==> config.mk <==
export PLATFORM = asap7
export DESIGN_NAME = alu_issue
export DESIGN_NICKNAME = d
export VERILOG_FILES = /design/src/rtl/alu_issue_pkg.sv /design/src/rtl/alu_issue_div.sv /design/src/rtl/alu_issue.sv
export SDC_FILE = /design/constraint.sdc
export NUM_CORES = 1
export LEC_CHECK = 0
export BUFFER_PORTS_ARGS = -buffer_cell BUFx3_ASAP7_75t_R
export CAP_MARGIN = 20
export CELL_PAD_IN_SITES_DETAIL_PLACEMENT = 1
export CELL_PAD_IN_SITES_GLOBAL_PLACEMENT = 1
export CORE_MARGIN = 1
export CORE_UTILIZATION = 38
export CORNER = TC
export CTS_BUF_LIST = BUFx16f_ASAP7_75t_R
export CTS_CLUSTER_DIAMETER = 20
export CTS_CLUSTER_SIZE = 20
export DETAILED_ROUTE_END_ITERATION = 12
export PLACE_DENSITY = 0.69
export SYNTH_ARGS = -nofsm -noshare
export SYNTH_HDL_FRONTEND = slang
export SYNTH_SLANG_ARGS = --single-unit
==> constraint.sdc <==
# times in ps, capacitances in fF
create_clock -name clk -period 778 [get_ports clk]
set_input_delay 38.9 -clock clk [delete_from_list [all_inputs] [get_ports clk]]
set_output_delay 38.9 -clock clk [all_outputs]
set_load 1 [all_outputs]
==> src/rtl/alu_issue_pkg.sv <==
// alu_issue_pkg: shared opcode/funct/ALU operation constants, FSM states and RV32IM decode
package alu_issue_pkg;
  localparam logic [6:0] OPC_OP     = 7'b0110011;
  localparam logic [6:0] OPC_OPIMM  = 7'b0010011;
  localparam logic [6:0] F7_BASE    = 7'b0000000;
  localparam logic [6:0] F7_ALT     = 7'b0100000;
  localparam logic [6:0] F7_MULDIV  = 7'b0000001;
  localparam logic [6:0] ALU_ADD    = 7'd0;
  localparam logic [6:0] ALU_SUB    = 7'd1;
  localparam logic [6:0] ALU_SLL    = 7'd2;
  localparam logic [6:0] ALU_SLT    = 7'd3;
  localparam logic [6:0] ALU_SLTU   = 7'd4;
  localparam logic [6:0] ALU_XOR    = 7'd5;
  localparam logic [6:0] ALU_SRL    = 7'd6;
  localparam logic [6:0] ALU_SRA    = 7'd7;
  localparam logic [6:0] ALU_OR     = 7'd8;
  localparam logic [6:0] ALU_AND    = 7'd9;
  localparam logic [6:0] ALU_MUL    = 7'd10;
  localparam logic [6:0] ALU_MULH   = 7'd11;
  localparam logic [6:0] ALU_MULHSU = 7'd12;
  localparam logic [6:0] ALU_MULHU  = 7'd13;
  localparam logic [6:0] ALU_DIV    = 7'd14;
  localparam logic [6:0] ALU_DIVU   = 7'd15;
  localparam logic [6:0] ALU_REM    = 7'd16;
  localparam logic [6:0] ALU_REMU   = 7'd17;
  localparam logic [1:0] ST_IDLE    = 2'd0;
  localparam logic [1:0] ST_ALU     = 2'd1;
  localparam logic [1:0] ST_DIV     = 2'd2;
  localparam logic [1:0] ST_DONE    = 2'd3;
  typedef struct packed {
    logic        legal;
    logic [6:0]  op;
    logic [31:0] ip2;
  } dec_t;
  function automatic logic [6:0] base_op(input logic [2:0] f3);
    case (f3)
      3'd0:    return ALU_ADD;
      3'd1:    return ALU_SLL;
      3'd2:    return ALU_SLT;
      3'd3:    return ALU_SLTU;
      3'd4:    return ALU_XOR;
      3'd5:    return ALU_SRL;
      3'd6:    return ALU_OR;
      default: return ALU_AND;
    endcase
  endfunction
  function automatic dec_t decode(input logic [31:0] ins, input logic [31:0] rs2);
    dec_t d;
    logic [2:0] f3;
    logic [6:0] f7;
    f3 = ins[14:12];
    f7 = ins[31:25];
    d.legal = 1'b0;
    d.op = ALU_ADD;
    d.ip2 = rs2;
    if (ins[6:0] == OPC_OP) begin
      case (f7)
        F7_BASE: begin
          d.legal = 1'b1;
          d.op = base_op(f3);
        end
        F7_ALT: begin
          d.legal = f3 == 3'd0 || f3 == 3'd5;
          d.op = f3 == 3'd0 ? ALU_SUB : ALU_SRA;
        end
        F7_MULDIV: begin
          d.legal = 1'b1;
          d.op = ALU_MUL + {4'd0, f3};
        end
        default: d.legal = 1'b0;
      endcase
    end else if (ins[6:0] == OPC_OPIMM) begin
      d.ip2 = {{20{ins[31]}}, ins[31:20]};
      case (f3)
        3'd1: begin
          d.legal = f7 == F7_BASE;
          d.op = ALU_SLL;
          d.ip2 = {27'd0, ins[24:20]};
        end
        3'd5: begin
          d.legal = f7 == F7_BASE || f7 == F7_ALT;
          d.op = f7 == F7_ALT ? ALU_SRA : ALU_SRL;
          d.ip2 = {27'd0, ins[24:20]};
        end
        default: begin
          d.legal = 1'b1;
          d.op = base_op(f3);
        end
      endcase
    end
    return d;
  endfunction
endpackage

==> src/rtl/alu_issue_div.sv <==
// div_iter: restoring radix-2 divider, 32 iterations with sign fix folded into the last one
module div_iter (
  input  logic        clk,
  input  logic        rst_n,
  input  logic        start,
  input  logic [31:0] dividend,
  input  logic [31:0] divisor,
  input  logic        is_signed,
  output logic        done,
  output logic [31:0] quotient,
  output logic [31:0] remainder
);
  logic [31:0] rem_q, quo_q, dvs_q, rem_n, quo_n;
  logic [32:0] diff;
  logic [4:0]  count;
  logic        busy, neg_q, neg_r;
  always_comb begin
    diff = {rem_q, quo_q[31]} - {1'b0, dvs_q};
    rem_n = diff[32] ? {rem_q[30:0], quo_q[31]} : diff[31:0];
    quo_n = {quo_q[30:0], ~diff[32]};
    done = busy && count == 5'd31;
    quotient = neg_q ? -quo_n : quo_n;
    remainder = neg_r ? -rem_n : rem_n;
  end
  always_ff @(posedge clk) begin
    if (!rst_n) begin
      rem_q <= '0;
      quo_q <= '0;
      dvs_q <= '0;
      count <= '0;
      busy <= 1'b0;
      neg_q <= 1'b0;
      neg_r <= 1'b0;
    end else if (start) begin
      rem_q <= '0;
      quo_q <= is_signed && dividend[31] ? -dividend : dividend;
      dvs_q <= is_signed && divisor[31] ? -divisor : divisor;
      count <= '0;
      busy <= 1'b1;
      neg_q <= is_signed && (dividend[31] ^ divisor[31]);
      neg_r <= is_signed && dividend[31];
    end else if (busy) begin
      rem_q <= rem_n;
      quo_q <= quo_n;
      count <= count + 5'd1;
      busy <= !done;
    end
  end
endmodule

==> src/rtl/alu_issue.sv <==
// alu_issue: decodes RV32IM OP/OP-IMM, issues to an external ALU or the iterative divider, holds result until taken
module alu_issue
  import alu_issue_pkg::*;
#(
  parameter bit DIV_EN = 1'b1
) (
  input  logic        clk,
  input  logic        rst_n,
  input  logic        in_valid,
  output logic        in_ready,
  input  logic [31:0] instr,
  input  logic [31:0] rs1_val,
  input  logic [31:0] rs2_val,
  output logic [31:0] alu_ip1,
  output logic [31:0] alu_ip2,
  output logic [6:0]  alu_operation,
  input  logic [31:0] alu_result,
  input  logic        alu_zero,
  output logic        out_valid,
  input  logic        out_ready,
  output logic [31:0] out_result,
  output logic        out_zero,
  output logic        out_illegal
);
  logic [1:0]  state;
  dec_t        dec;
  logic        is_divop, dv_signed, dv_rem, div_zero, ovf, short_c, bypass, accept, start, div_done;
  logic        bypass_r, byp_ill, rem_r;
  logic [31:0] short_res, div_q, div_r, div_res, ip1_r, ip2_r, byp_res;
  logic [6:0]  op_r;
  always_comb begin
    dec = decode(instr, rs2_val);
    is_divop = DIV_EN && dec.legal && dec.op >= ALU_DIV;
    dv_signed = dec.op == ALU_DIV || dec.op == ALU_REM;
    dv_rem = dec.op == ALU_REM || dec.op == ALU_REMU;
    div_zero = rs2_val == '0;
    ovf = dv_signed && rs1_val == 32'h8000_0000 && rs2_val == 32'hFFFF_FFFF;
    short_c = is_divop && (div_zero || ovf);
    short_res = div_zero ? (dv_rem ? rs1_val : '1) : (dv_rem ? '0 : rs1_val);
    bypass = !dec.legal || short_c;
    in_ready = rst_n && state == ST_IDLE;
    accept = in_valid && in_ready;
    start = accept && is_divop && !short_c;
    div_res = rem_r ? div_r : div_q;
    out_valid = state == ST_DONE;
    alu_ip1 = state == ST_ALU ? ip1_r : '0;
    alu_ip2 = state == ST_ALU ? ip2_r : '0;
    alu_operation = state == ST_ALU ? op_r : ALU_ADD;
  end
  div_iter u_div (
    .clk       (clk),
    .rst_n     (rst_n),
    .start     (start),
    .dividend  (rs1_val),
    .divisor   (rs2_val),
    .is_signed (dv_signed),
    .done      (div_done),
    .quotient  (div_q),
    .remainder (div_r)
  );
  always_ff @(posedge clk) begin
    if (!rst_n) begin
      state <= ST_IDLE;
      ip1_r <= '0;
      ip2_r <= '0;
      op_r <= ALU_ADD;
      bypass_r <= 1'b0;
      byp_ill <= 1'b0;
      byp_res <= '0;
      rem_r <= 1'b0;
      out_result <= '0;
      out_zero <= 1'b0;
      out_illegal <= 1'b0;
    end else begin
      case (state)
        ST_IDLE: if (accept) begin
          ip1_r <= bypass ? '0 : rs1_val;
          ip2_r <= bypass ? '0 : dec.ip2;
          op_r <= bypass ? ALU_ADD : dec.op;
          bypass_r <= bypass;
          byp_ill <= !dec.legal;
          byp_res <= dec.legal ? short_res : '0;
          rem_r <= dv_rem;
          state <= start ? ST_DIV : ST_ALU;
        end
        ST_ALU: begin
          out_result <= bypass_r ? byp_res : alu_result;
          out_zero <= bypass_r ? byp_res == '0 : alu_zero;
          out_illegal <= byp_ill;
          state <= ST_DONE;
        end
        ST_DIV: if (div_done) begin
          out_result <= div_res;
          out_zero <= div_res == '0;
          out_illegal <= 1'b0;
          state <= ST_DONE;
        end
        default: if (out_ready) state <= ST_IDLE;
      endcase
    end
  end
endmodule

**After elaboration in Yosys (flattened, before gate mapping)**

Cells that the tools add are included.

- $add $sub $neg: 7
- $mul: 0
- Div/mod/pow operators: 0
- $lt $le $gt $ge: 1
- Equal/unequal tests: 21
- Shift operators: 0
- Mux-type cells: 44
- Bitwise operators: 3
- Reduce and logical (&&, ||, !) cells: 36

Operators by type and width:

| cell | count |
|---|---|
| $mux 32 | 20 |
| $neg 32->32 | 4 |
| $logic_not 32->1 | 3 |
| $eq 32x32->1 const B | 2 |
| $pmux 32 s2 | 1 |
| $mux 40 | 1 |
| $sub 33x32->33 | 1 |
| $pmux 4 s7 | 1 |
| $eq 7x5->1 const B | 3 |
| $pmux 7 s3 | 1 |
| $pmux 4 s5 | 1 |
| $pmux 8 s2 | 1 |
| $eq 7x6->1 const B | 2 |
| $mux 7 | 2 |
| $logic_and 1x1->1 | 12 |
| $eq 3x3->1 const B | 3 |
| $mux 2 | 4 |
| $mux 8 | 1 |
| $eq 7x1->1 const B | 1 |
| $eq 7x4->1 const B | 1 |
| $ge 7x4->1 const B | 1 |
| $logic_not 7->1 | 1 |
| $eq 3x2->1 const B | 2 |
| $logic_or 1x1->1 | 6 |
| 22 further kinds | 37 |

- Bits in registers: 246
- Bits in latches: 0
- RAM bits: 0
- Bits in read-only memories: 0
- Input port bits: 133
- Output and inout bits: 107
- Word-level logic and storage cells: 130
- Memories kept: 0

**Logic depth before layout (Yosys ltp)**

Gate-level depths: netlist of run 1.

- Word-level depth: 16
- Gate-level depth with buffers: 21
- Mapped depth without buffers: 18

**Hierarchy**

From an unflattened synthesis of run 1, not the netlist that was laid out.

- Cell total of the unflattened synthesis: 2417
- Area, all modules: 288.713 um^2

Modules (own cells, without submodules):

| module | times used | cells an instance | area an instance (um^2) | sequential area each (um^2) |
|---|---|---|---|---|
| div_iter | 1 | 1325 | 158.849 | 30.326 |
| alu_issue | 1 | 1092 | 129.864 | 40.824 |

**Least setup slack after synthesis of run 1**

Ideal clock, no wire load.

- Path kind: input to register
- Start point: in rs2_val[4]
- End point: reg u_div.quo_q[31]
- Setup time: 18.0 ps
- Arrival: 694.5 ps
- Required time: 760.0 ps
- Setup slack: 65.5 ps
- Stages: 16
- Path buffers: 1
- Path through: OR5x1 > OR4x1 > OR5x1 > OR5x1 > OR4x1 > OR5x1 > OR3x1 > OR4x1 > OR3x1 > OR3x1 > OA21x2 > NAND3x1 > NAND2x1 > BUFx2 > OAI22x1 > OA21x2

- Word-level cells in the longest chain between the ends: 7

Ends and longest elaborated chain:

| what | line | source |
|---|---|---|
| from (decl) | alu_issue.sv:13 | `input logic [31:0] rs2_val,` |
| $eq 32x32->1 | alu_issue.sv:37 | `ovf = dv_signed && rs1_val == 32'h8000_0000 && rs2_val == 32'hFFFF_FFFF;` |
| $logic_and 1x1->1 | alu_issue.sv:37 |  |
| $logic_or 1x1->1 (*) | alu_issue.sv:38 | `short_c = is_divop && (div_zero \|\| ovf);` |
| $logic_and 1x1->1 (*) | alu_issue.sv:38 |  |
| $logic_not 1->1 (*) | alu_issue.sv:43 | `start = accept && is_divop && !short_c;` |
| $logic_and 1x1->1 (*) | alu_issue.sv:43 |  |
| $mux 32 or $reduce_bool 2->1 (tied branches) | - |  |
| to (signal assigned) | alu_issue_div.sv:36 | `quo_q <= is_signed && dividend[31] ? -dividend : dividend;` |
| to (signal assigned) | alu_issue_div.sv:44 | `quo_q <= quo_n;` |
| to (decl) | alu_issue_div.sv:13 | `logic [31:0] rem_q, quo_q, dvs_q, rem_n, quo_n;` |

Every way passes the cells marked *; elsewhere a longest branch is shown, timed or not.
A chain may end at the register's enable or synchronous reset.

**Final worst setup path of run 1**

- Start point: reg u_div.dvs_q[0]
- End point: reg out_zero

- Word-level cells in the longest chain between the ends: 8

Ends and longest elaborated chain:

| what | line | source |
|---|---|---|
| from (decl) | alu_issue_div.sv:13 |  |
| from (signal assigned) | alu_issue_div.sv:37 | `dvs_q <= is_signed && divisor[31] ? -divisor : divisor;` |
| $sub 33x32->33 (*) | alu_issue_div.sv:18 | `diff = {rem_q, quo_q[31]} - {1'b0, dvs_q};` |
| $mux 32 or $not 1->1 (tied branches) | alu_issue_div.sv:19, alu_issue_div.sv:20 |  |
| $neg 32->32, on equally long branches | alu_issue_div.sv:23, alu_issue_div.sv:22 |  |
| $mux 32, on equally long branches | alu_issue_div.sv:23, alu_issue_div.sv:22 |  |
| $mux 32 (*) | alu_issue.sv:44 | `div_res = rem_r ? div_r : div_q;` |
| $logic_not 32->1 (*) | alu_issue.sv:94 | `out_zero <= div_res == '0;` |
| $mux 1 (*) | alu_issue.sv:92 | `ST_DIV: if (div_done) begin` |
| $pmux 1 s2 (*) | alu_issue.sv:75 | `case (state)` |
| to (signal assigned) | alu_issue.sv:88 | `out_zero <= bypass_r ? byp_res == '0 : alu_zero;` |
| to (decl) | alu_issue.sv:22 | `output logic out_zero,` |

Every way passes the cells marked *; elsewhere a longest branch is shown, timed or not. The select of a mux whose other input is x is not followed.

==> results by group, run 1 <==
Floorplanning
  – Die Y: 29.73 um
  – Num ports: 240
  – Initial core utilization: 38.31%
  – Core area: 762.9 um^2
  – Rows: 102
  – Die X: 29.73 um
  – DIE AREA: 884.1 um^2

Synthesis
  – Avg Inst Size Synth: 0.1196 um^2
  – Number of synthesized register bits: 244
  – Ys Warns: 1
  – Top_reg_cell synth: DFFHQNx1
  – Post-synthesis cell type count: 40
  – Ys async rst share: 0%
  – Seq/Total Area, Yosys: 24.34%
  – Post-synthesis instance total: 2,444
  – Mapped Area: 292.3 um^2

Clock network
  – Clk root buf: BUFx16f
  – Worst-skew pair later-pin latency: 74 ps
  – Reg clk slew, reported paths: 17 ps
  – Clock buffer depth: 3
  – Num CTS Buffers: 16
  – CTS HTree Levels: 1
  – CTS tree: done
  – TritonCTS sink count: 244
  – PostCTS Resize Cnt: 0

Timing
  – Fin. Hold Viols: 0
  – Max Freq: 1.327 GHz
  – Crit share post-route: 96.85%
  – Slew margin rel.: 9.352%
  – Pins Over Slew Limit: 0
  – Period minus WS final: 753.5 ps
  – RSZ-0062 raised after global routing: no
  – Worst Tran Pin Value: 290.1 ps
  – Fin Hold WS: 6.702 ps
  – Total negative slack: 0 ps
  – Final setup fails: 0
  – Worst Skew: 8.100 ps

Global routing
  – Global-route wire length before repair: 13.21 mm
  – Gr usage total: 11.73%
  – Gr ovfl total: 0
  – Largest net degree at the start of global routing: 77
  – Vias in the first global route: 22,430

Power and ir drop
  – PnR Total Power: 789.8 uW
  – Leak: 0.3615 uW
  – Power per cell area: 2464 mW/mm^2
  – Maximum vdd drop: 1.574 mV

Layout
  – Diode count: 0
  – Share of cells above drive strength 1: 41.74%
  – Nets@finish: 2,727
  – Commonest non-fill, non-tap cell in the layout: BUFx3
  – Commonest non-fill, non-tap cells in the layout: 280 x BUFx3, 241 x DFFHQNx1, 223 x INVx1
  – Fillcell total: 4,837
  – Synth-to-layout area growth: 9.663%

Critical path
  – Bufs and invs on worst path: 3
  – WP data required: 839 ps
  – CP Launch Type: flop
  – Slowest CP cell: AO211x2
  – CP Capture Type: flop
  – Crit path top cell by count: AND4x1
  – Crit Path Max Fanout: 17
  – CP max stage delay: 69 ps
  – Setup Crit Path Kind: flop to flop
  – Arr. time, crit path: 814 ps
  – CP top delay family: simple AND/OR/NAND/NOR gates
  – Worst-path cell chain: INVx1 > AND2x2 > FAx1 > INVx1 > MAJx2 > AOI21x1 > AO21x1 > AO211x2 > AO211x2 > AND4x1 > XNOR2x2 > AND5x1 > BUFx3 > AND4x1 > OR4x1 > OA211x2 > AND5x1 > AND4x1 > AO21x1

Placed design
  – Dpl hpwl: 7.016 mm
  – Gp weighted congestion: 0.6098
  – IO buf count: 227

Run
  – Max-cap viol count: 0

Hold path
  – Worst min-delay path category: primary input to flop

Outcome
  – Outcome: completed

Drt
  – Final wirelength: 8.991 mm
  – Total number of vias: 24,510
  – Pre-Repair DR Iteration Count: 4
  – Vias per cell: 8.575
  – DRC viols: 0
  – Routed length per instance: 3.146 um
  – DR iter-0 viols: 571
  – Antenna-violating nets left: 0
==> cell families (layout without fill, tap and decap cells) <==
kind of cell	Yosys count	in the layout	share of synthesized area, %
buf+inv	385	542	7.468
fa+ha+maj	8	8	0.3841
flops	244	244	24.34
xor+xnor	169	169	9.274
compound gates	759	759	31.04
simple gates	878	878	27.48
other cells	1	2	0.01497
==> power breakdown <==
part | total [uW] | switching [uW] | internal, uW
clock network | 297 | 143 | 155
logic | 110 | 60.4 | 49.3
registers | 382 | 2.80 | 380
total | 790 | 206 | 584
==> per-layer routing <==
| metal | wire length, um | share of wire, % | track usage, % |
|---|---|---|---|
| M5 | 271 | 3.0 | 2.290 |
| M6 | 1 | 0.011 | 0 |
| M4 | 748 | 8.3 | 2.591 |
| M3 | 4339 | 48 | 24.11 |
| M2 | 3629 | 40 | 27.86 |
| M7 | 0 | 0 | 0 |
==> cells in the mapped netlist, types with 8 or more instances <==
cell type / number / area [um^2]
XOR2x2: 56 / 8.981
AO22x1: 66 / 8.661
AND5x1: 31 / 3.616
OAI21x1: 43 / 5.016
AND3x1: 210 / 18.37
OA211x2: 136 / 15.86
AO211x2: 9 / 2.100
AOI211x1: 21 / 3.674
OR2x2: 39 / 3.412
OR4x1: 23 / 2.347
OA31x2: 12 / 2.624
NAND2x1: 147 / 12.86
AND4x1: 59 / 6.022
AO32x1: 16 / 1.866
XNOR2x2: 113 / 18.12
NOR2x1: 82 / 7.173
AO21x1: 156 / 13.65
OR5x1: 13 / 1.516
OAI22x1: 19 / 2.770
AND2x2: 179 / 15.66
NOR3x1: 8 / 1.283
INVx1: 216 / 9.448
AOI21x1: 30 / 3.499
AO221x1: 35 / 5.103
DFFHQNx1: 244 / 71.15
OA21x2: 182 / 18.57
BUFx2: 165 / 12.03
AO31x2: 24 / 5.599
OR3x1: 81 / 7.086
==> worst register-to-register path, delay by kind of cell (launching register included) <==
family | cells | stage delay (ps)
flip-flops | 1 | 56
XOR/XNOR | 1 | 34
buffers and inverters | 3 | 80
AND/OR/NAND/NOR | 7 | 287
AO/OA/AOI/OAI | 6 | 215
adder cells (fa/ha/maj) | 2 | 71
==> repair_timing <==
action | in CTS | in global routing
endpoints found under the hold margin | 9 | 0
hold buffers | 8 | 0
setup buffers | 0 | 0
==> per-stage QoR <==
step	util (%)	instances	worst slack, ps	cell area [um^2]
after floorplan	-	2445	65.50	292.3
after global placement	41.08	2822	21.16	313.4
after detailed placement	41.08	2822	13.40	313.4
after CTS	41.95	2857	40.21	320.1
after global routing	42.01	2858	8.635	320.5
final	42.01	2858	24.48	320.5
==> flip-flops by register name, indices dropped and copies added, names as in the netlist, 2 cells and up <==
name and cells:
byp_res 32, op_r 5, out_result 32, u_div.count 5, u_div.rem_q 32, u_div.dvs_q 32
state 2, ip2_r 32, ip1_r 32, u_div.quo_q 32
==> layout make-up <==
cell class              instances  area, um^2  share of cell area [%]
multi-input cells            1814       199.3                   62.17
inverters                     216       9.477                   2.957
well taps                     256       7.465                   2.329
repair buffers                299       26.97                   8.416
flip-flops and latches        244       71.19                   22.21
tie cells                       2     0.08748                 0.02729
clock inverters                10      0.6124                  0.1911
clock buffers                  17       5.453                   1.701
==> final timing paths <==
| check | start | endpoint | slack, ps | cells past startpoint |
|---|---|---|---|---|
| setup / recovery | u_div.dvs_q[0] | out_zero | 24 | 19 |
| hold / removal | rs1_val[20] | ip1_r[20] | 7 | 3 |
| setup reg to reg | u_div.dvs_q[0] | out_zero | 24 | 19 |
| hold reg to reg | ip1_r[31] | ip1_r[31] | 64 | 2 |
No activity file was read; power rests on OpenSTA's default activity.
==> run 2: changes to the inputs <==
--- a/config.mk
+++ b/config.mk
@@ -7,8 +7,6 @@
 export LEC_CHECK = 0
 export BUFFER_PORTS_ARGS = -buffer_cell BUFx3_ASAP7_75t_R
 export CAP_MARGIN = 20
-export CELL_PAD_IN_SITES_DETAIL_PLACEMENT = 1
-export CELL_PAD_IN_SITES_GLOBAL_PLACEMENT = 1
 export CORE_MARGIN = 1
 export CORE_UTILIZATION = 38
 export CORNER = TC
@@ -16,7 +14,7 @@
 export CTS_CLUSTER_DIAMETER = 20
 export CTS_CLUSTER_SIZE = 20
 export DETAILED_ROUTE_END_ITERATION = 12
-export PLACE_DENSITY = 0.69
+export PLACE_DENSITY = 0.57
 export SYNTH_ARGS = -nofsm -noshare
 export SYNTH_HDL_FRONTEND = slang
 export SYNTH_SLANG_ARGS = --single-unit
==> run 2 against run 1 <==
  * Cell area down 0.47%
  * Cell count down 0.56%
  * First-iteration DRC count up 27%
  * Clock-buffer cell count unchanged
  * Critical path type unchanged
  * Highest routed layer unchanged
==> results by group, run 2 (synthesis results as in run 1) <==
Clock network
  – TritonCTS sink count: 244 (unchanged)
  – Reg clk slew, reported paths: 20 ps (+3 ps)
  – Worst-skew pair later-pin latency: 73 ps (about the same)
  – Clock buffer depth: 3 (unchanged)
  – CTS HTree Levels: 1 (unchanged)
  – Clk root buf: BUFx16f
  – Num CTS Buffers: 16 (unchanged)
  – CTS tree: done
  – PostCTS Resize Cnt: 0 (unchanged)

Layout
  – Commonest non-fill, non-tap cell in the layout: BUFx3
  – Nets@finish: 2,716 (-0.40%)
  – Share of cells above drive strength 1: 41.61% (-0.13 points)
  – Synth-to-layout area growth: 9.149%
  – Diode count: 0 (unchanged)
  – Commonest non-fill, non-tap cells in the layout: 276 x BUFx3, 241 x DFFHQNx1, 217 x INVx1

Timing
  – RSZ-0062 raised after global routing: no
  – Period minus WS final: 760.9 ps (+7.358 ps)
  – Final setup fails: 0 (unchanged)
  – Fin Hold WS: 8.616 ps (+1.914 ps)
  – Total negative slack: 0 ps (unchanged)
  – Worst Tran Pin Value: 247.5 ps (-42.53 ps)
  – Worst Skew: 7.780 ps (-0.3199 ps)
  – Fin. Hold Viols: 0 (unchanged)
  – Crit share post-route: 97.80% (+0.95 points)
  – Max Freq: 1.314 GHz (-0.97%)
  – Slew margin rel.: 22.64% (+13 points)
  – Pins Over Slew Limit: 0 (unchanged)

Global routing
  – Largest net degree at the start of global routing: 75 (-2.6%)
  – Vias in the first global route: 21,490 (-4.2%)
  – Gr ovfl total: 0 (unchanged)
  – Gr usage total: 11.28% (-0.45 points)
  – Global-route wire length before repair: 12.63 mm (-4.4%)

Hold path
  – Worst min-delay path category: primary input to flop
  – Min-Delay Startpoint: out_ready

Critical path
  – Setup Crit Path Kind: flop to flop
  – Arr. time, crit path: 820 ps (+6 ps)
  – Worst r2r src: u_div.dvs_q[0]
  – CP Launch Type: flop
  – Critical Path Source: u_div.dvs_q[0]
  – CP Capture Type: flop
  – R2r setup slk: 17 ps (-7 ps)
  – WP data required: 837 ps (-2 ps)
  – Crit Path Max Fanout: 13 (-4)

Power and ir drop
  – Leak: 0.3586 uW (-0.79%)
  – Power per cell area: 2464 mW/mm^2 (about the same)
  – Maximum vdd drop: 1.729 mV (+9.8%)

Floorplanning
  – DIE AREA: 884.1 um^2 (unchanged)
  – Die X: 29.73 um (unchanged)
  – Core area: 762.9 um^2 (unchanged)
  – Rows: 102 (unchanged)
  – Num ports: 240 (unchanged)
  – Die Y: 29.73 um (unchanged)
  – Initial core utilization: 38.31% (unchanged)

Outcome
  – Outcome: completed

Drt
  – DR iter-0 viols: 724 (+27%)
  – Vias per cell: 8.502 (-0.85%)
  – Antenna-violating nets left: 0 (unchanged)
  – Final wirelength: 8.693 mm (-3.3%)
  – Total number of vias: 24,160 (-1.4%)
  – DRC viols: 0 (unchanged)
  – Routed length per instance: 3.059 um (-2.8%)
  – Pre-Repair DR Iteration Count: 4 (unchanged)

Placed design
  – Dpl hpwl: 6.679 mm (-4.8%)
  – IO buf count: 227 (unchanged)
  – Gp weighted congestion: 0.5994 (-1.7%)

Run
  – Max-cap viol count: 0 (unchanged)
[run 2: changes by cell type in the layout (fill, tap and decap cells not counted)]
| cell | before | now |
|---|---|---|
| INVx2 | 2 | 3 |
| INVx1 | 223 | 217 |
| BUFx3 | 280 | 276 |
| BUFx2 | 8 | 7 |
| BUFx6f | 10 | 4 |
[run 2: what timing repair did]
| action | CTS | global route |
|---|---|---|
| hold buffers | 7 | 0 |
| endpoints found under the hold margin | 7 | 0 |
| setup buffers | 0 | 0 |
[run 2: per-layer routing]
layer | track usage (%) | wire, um
M3 | 22.98 | 4222
M6 | 0 | 3
M4 | 2.189 | 729
M2 | 27.39 | 3489
M5 | 2.110 | 248
M7 | 0 | 0
[run 2: critical path, cell delays in order (launching register included)]
cell,delay (ps)
DFFHQNx1,54
INVx1,17
AND2x2,26
FAx1,34
INVx1,18
MAJx2,35
AOI21x1,15
AO21x1,38
AO211x2,61
AND3x1,60
OR3x1,70
OA21x2,53
AND4x1,50
AND5x1,58
AO21x1,23
AO221x1,36
AND5x1,43
AND4x1,30
AO21x1,20
[run 2: area by class of cell]
class                   count  area (um^2)
well taps                 256        7.465
tie cells                   2      0.08748
inverters                 216        9.492
clock buffers              17        5.453
repair buffers            288        25.68
fillers                  3978        443.9
flip-flops and latches    244        71.19
multi-input cells        1814        199.3
clock inverters             5       0.3937
[run 2: metrics by stage]
step                setup slack, ps  std cells  util, %  area (um^2)  total power, uW
floorplan                     65.50       2445        -        292.3            465.7
global placement              17.46       2813    40.98        312.7            501.6
detailed placement            14.80       2813    40.98        312.7            502.1
CTS                           27.25       2842    41.81        319.0            790.1
global route                  2.761       2842    41.81        319.0            803.4
finish                        17.12       2842    41.81        319.0            786.2
[run 2: worst paths after layout]
check / endpoint / depth (start not counted)
hold reg to reg: ip1_r[31] / 2
hold / removal: state[0] / 4
setup / recovery: out_zero / 18
setup reg to reg: out_zero / 18
[run 2: power breakdown]
| part | total (uW) | switching (uW) | internal (uW) |
|---|---|---|---|
| clock network | 296 | 142 | 154 |
| logic | 107 | 59.1 | 47.8 |
| registers | 383 | 3.56 | 379 |
| total | 786 | 205 | 581 |
==> run 3: changes to the inputs <==
--- a/config.mk
+++ b/config.mk
@@ -15,6 +15,7 @@
 export CTS_CLUSTER_SIZE = 20
 export DETAILED_ROUTE_END_ITERATION = 12
 export PLACE_DENSITY = 0.57
+export REMOVE_ABC_BUFFERS = 1
 export SYNTH_ARGS = -nofsm -noshare
 export SYNTH_HDL_FRONTEND = slang
 export SYNTH_SLANG_ARGS = --single-unit
==> run 3 against run 2 <==
  * Critical path depth increased by 1
  * Sequential cell count unchanged
  * Worst setup slack improved by 22 ps
  * Cell count increased by 0.18%
  * Via count decreased by 0.74%
  * Wire length shrank 2.8%
  * First-iteration DRC count decreased by 14%
  * Clock power barely moved
  * Sequential share of layout area hardly changed
  * Die area unchanged
  * Combinational power barely moved
  * Register-to-register slack gained 22 ps
  * Critical endpoint unchanged
==> results by group, run 3 (synthesis results as in run 1) <==
Critical path
  – CP Launch Type: flop
  – Slowest CP cell: AND5x1
  – Worst-path cell chain: INVx1 > AND2x2 > FAx1 > INVx1 > MAJx2 > AOI21x1 > AO21x1 > AO211x2 > AO211x2 > BUFx6f > AND5x1 > XNOR2x2 > AND4x1 > AND5x1 > AO21x1 > AO221x1 > AND5x1 > AND4x1 > AO21x1
  – WP data required: 838 ps (about the same)
  – R2r setup slk: 39 ps (+22 ps)
  – Worst r2r dst: out_zero
  – CP max stage delay: 60 ps (-11 ps)
  – Arr. time, crit path: 799 ps (-21 ps)
  – Setup Crit Path Kind: flop to flop
  – Worst r2r path cells: 19 (+1)
  – Crit Path Max Fanout: 14 (+1)
  – Worst r2r src: u_div.dvs_q[0]
  – CP Capture Type: flop

Hold path
  – Min-Delay Startpoint: rs2_val[0]
  – Hold path endpoint: u_div.dvs_q[0]
  – Cells on Worst Hold Path: 2 (-2)
  – Worst min-delay path category: primary input to flop

Clock network
  – Hold buffers post-CTS: 3 (-4)
  – Post-CTS Setup Repair Bufs: 0 (unchanged)
  – CTS HTree Levels: 1 (unchanged)
  – TritonCTS sink count: 244 (unchanged)
  – CTS tree: done
  – PostCTS Resize Cnt: 0 (unchanged)
  – Clk root buf: BUFx16f
  – Worst-skew pair later-pin latency: 75 ps (+2 ps)
  – Clock buffer depth: 3 (unchanged)
  – Num CTS Buffers: 16 (unchanged)
  – Reg clk slew, reported paths: 18 ps (-3 ps)

Layout
  – Synth-to-layout area growth: 9.284%
  – Nets@finish: 2,719 (+0.11%)
  – Commonest non-fill, non-tap cells in the layout: 279 x BUFx3, 241 x DFFHQNx1, 220 x INVx1
  – Commonest non-fill, non-tap cell in the layout: BUFx3
  – Share of cells above drive strength 1: 41.61% (about the same)
  – Diode count: 0 (unchanged)
  – Fillcell total: 3,831 (-3.7%)

Drt
  – M2 wire length: 3.468 mm (-0.60%)
  – M3 Wirelength: 3.894 mm (-7.8%)
  – DRC viols: 0 (unchanged)
  – Vias per cell: 8.424 (-0.92%)
  – Pre-Repair DR Iteration Count: 4 (unchanged)
  – Final wirelength: 8.450 mm (-2.8%)
  – Max Used Layer: M5
  – DR iter-0 viols: 621 (-14%)
  – Routed length per instance: 2.968 um (-3.0%)
  – Antenna-violating nets left: 0 (unchanged)
  – M4 wire len: 857 um (+18%)
  – Total number of vias: 23,980 (-0.74%)

Timing
  – Fin worst setup slack: 39.03 ps (+21.91 ps)
  – Pins Over Slew Limit: 0 (unchanged)
  – RSZ-0062 raised after global routing: no
  – Worst Skew: 8.876 ps (+1.097 ps)
  – Total negative slack: 0 ps (unchanged)
  – Max Freq: 1.353 GHz (+3.0%)
  – Slew margin rel.: 23.09% (+0.44 points)
  – Period minus WS final: 739.0 ps (-21.91 ps)
  – Worst Tran Pin Value: 246.1 ps (-1.421 ps)
  – Crit share post-route: 94.98% (-2.8 points)
  – Fin Hold WS: 5.243 ps (-3.373 ps)
  – Final setup fails: 0 (unchanged)
  – Fin. Hold Viols: 0 (unchanged)

Run
  – Max-cap viol count: 0 (unchanged)

Global routing
  – Gr ovfl total: 0 (unchanged)
  – Global-route wire length before repair: 12.45 mm (-1.4%)
  – Gr usage total: 11.03% (-0.25 points)
  – Vias in the first global route: 21,270 (-1.0%)
  – Largest net degree at the start of global routing: 118 (+57%)

Floorplanning
  – Rows: 102 (unchanged)
  – Num ports: 240 (unchanged)
  – Die X: 29.73 um (unchanged)
  – Initial core utilization: 38.31% (unchanged)
  – Core area: 762.9 um^2 (unchanged)
  – Die Y: 29.73 um (unchanged)
  – DIE AREA: 884.1 um^2 (unchanged)

Outcome
  – Outcome: completed

Power and ir drop
  – Maximum vdd drop: 1.541 mV (-11%)
  – Leak: 0.3596 uW (+0.27%)
  – Power per cell area: 2473 mW/mm^2 (+0.33%)
  – PnR Total Power: 789.8 uW (+0.46%)

Placed design
  – Dpl hpwl: 6.485 mm (-2.9%)
  – Gp weighted congestion: 0.5971 (-0.38%)
  – Dpl ws: 3.283 ps (-11.52 ps)
  – IO buf count: 227 (unchanged)
==> run 3: metrics by stage <==
stage	util, %	instances	instance area [um^2]
CTS	41.87	2847	319.4
detailed placement	41.06	2820	313.3
global route	41.87	2847	319.4
global placement	41.06	2820	313.3
finish	41.87	2847	319.4
floorplan	-	2276	279.9
==> run 3: layout make-up <==
class	count	area (um^2)	share of cell area, %
flip-flops and latches	244	71.19	22.29
clock buffers	17	5.453	1.707
well taps	256	7.465	2.337
multi-input cells	1814	199.3	62.38
inverters	216	9.477	2.967
clock inverters	7	0.4811	0.1506
repair buffers	291	26.00	8.139
tie cells	2	0.08748	0.02739
==> run 3: worst max-delay path, delay by kind of cell (launching register included) <==
kind / cells / cell delay (ps)
AO/OA/AOI/OAI: 7 / 236
buffers and inverters: 3 / 65
XOR/XNOR: 1 / 36
adder cells (fa/ha/maj): 2 / 69
AND/OR/NAND/NOR: 6 / 255
flip-flops: 1 / 56
==> run 3: how the worst max path moves through the flow <==
stage / startpoint / endpoint / depth (start not counted)
2_1_floorplan: rs2_val[4] / u_div.quo_q[14] / 15
3_3_place_gp: rs2_val[3] / u_div.dvs_q[20] / 15
3_5_place_dp: rs2_val[3] / u_div.dvs_q[18] / 15
4_1_cts: u_div.dvs_q[0] / out_zero / 19
5_1_grt: u_div.dvs_q[0] / out_zero / 19
6_report: u_div.dvs_q[0] / out_zero / 19
==> run 3: power breakdown <==
part / internal, uW / switching [uW] / total, uW
sequential: 380 / 4.06 / 384
clock: 154 / 145 / 299
combinational: 47.8 / 58.7 / 107
total: 582 / 208 / 790
==> run 3: metal layers <==
| metal | global-route usage [%] | vias up |
|---|---|---|
| M7 | 0 | - |
| M6 | 0 | 0 |
| M5 | 2.037 | 0 |
| M4 | 2.894 | 183 |
| M3 | 21.45 | 1512 |
| M2 | 27.33 | 13290 |
| M1 | - | 9001 |
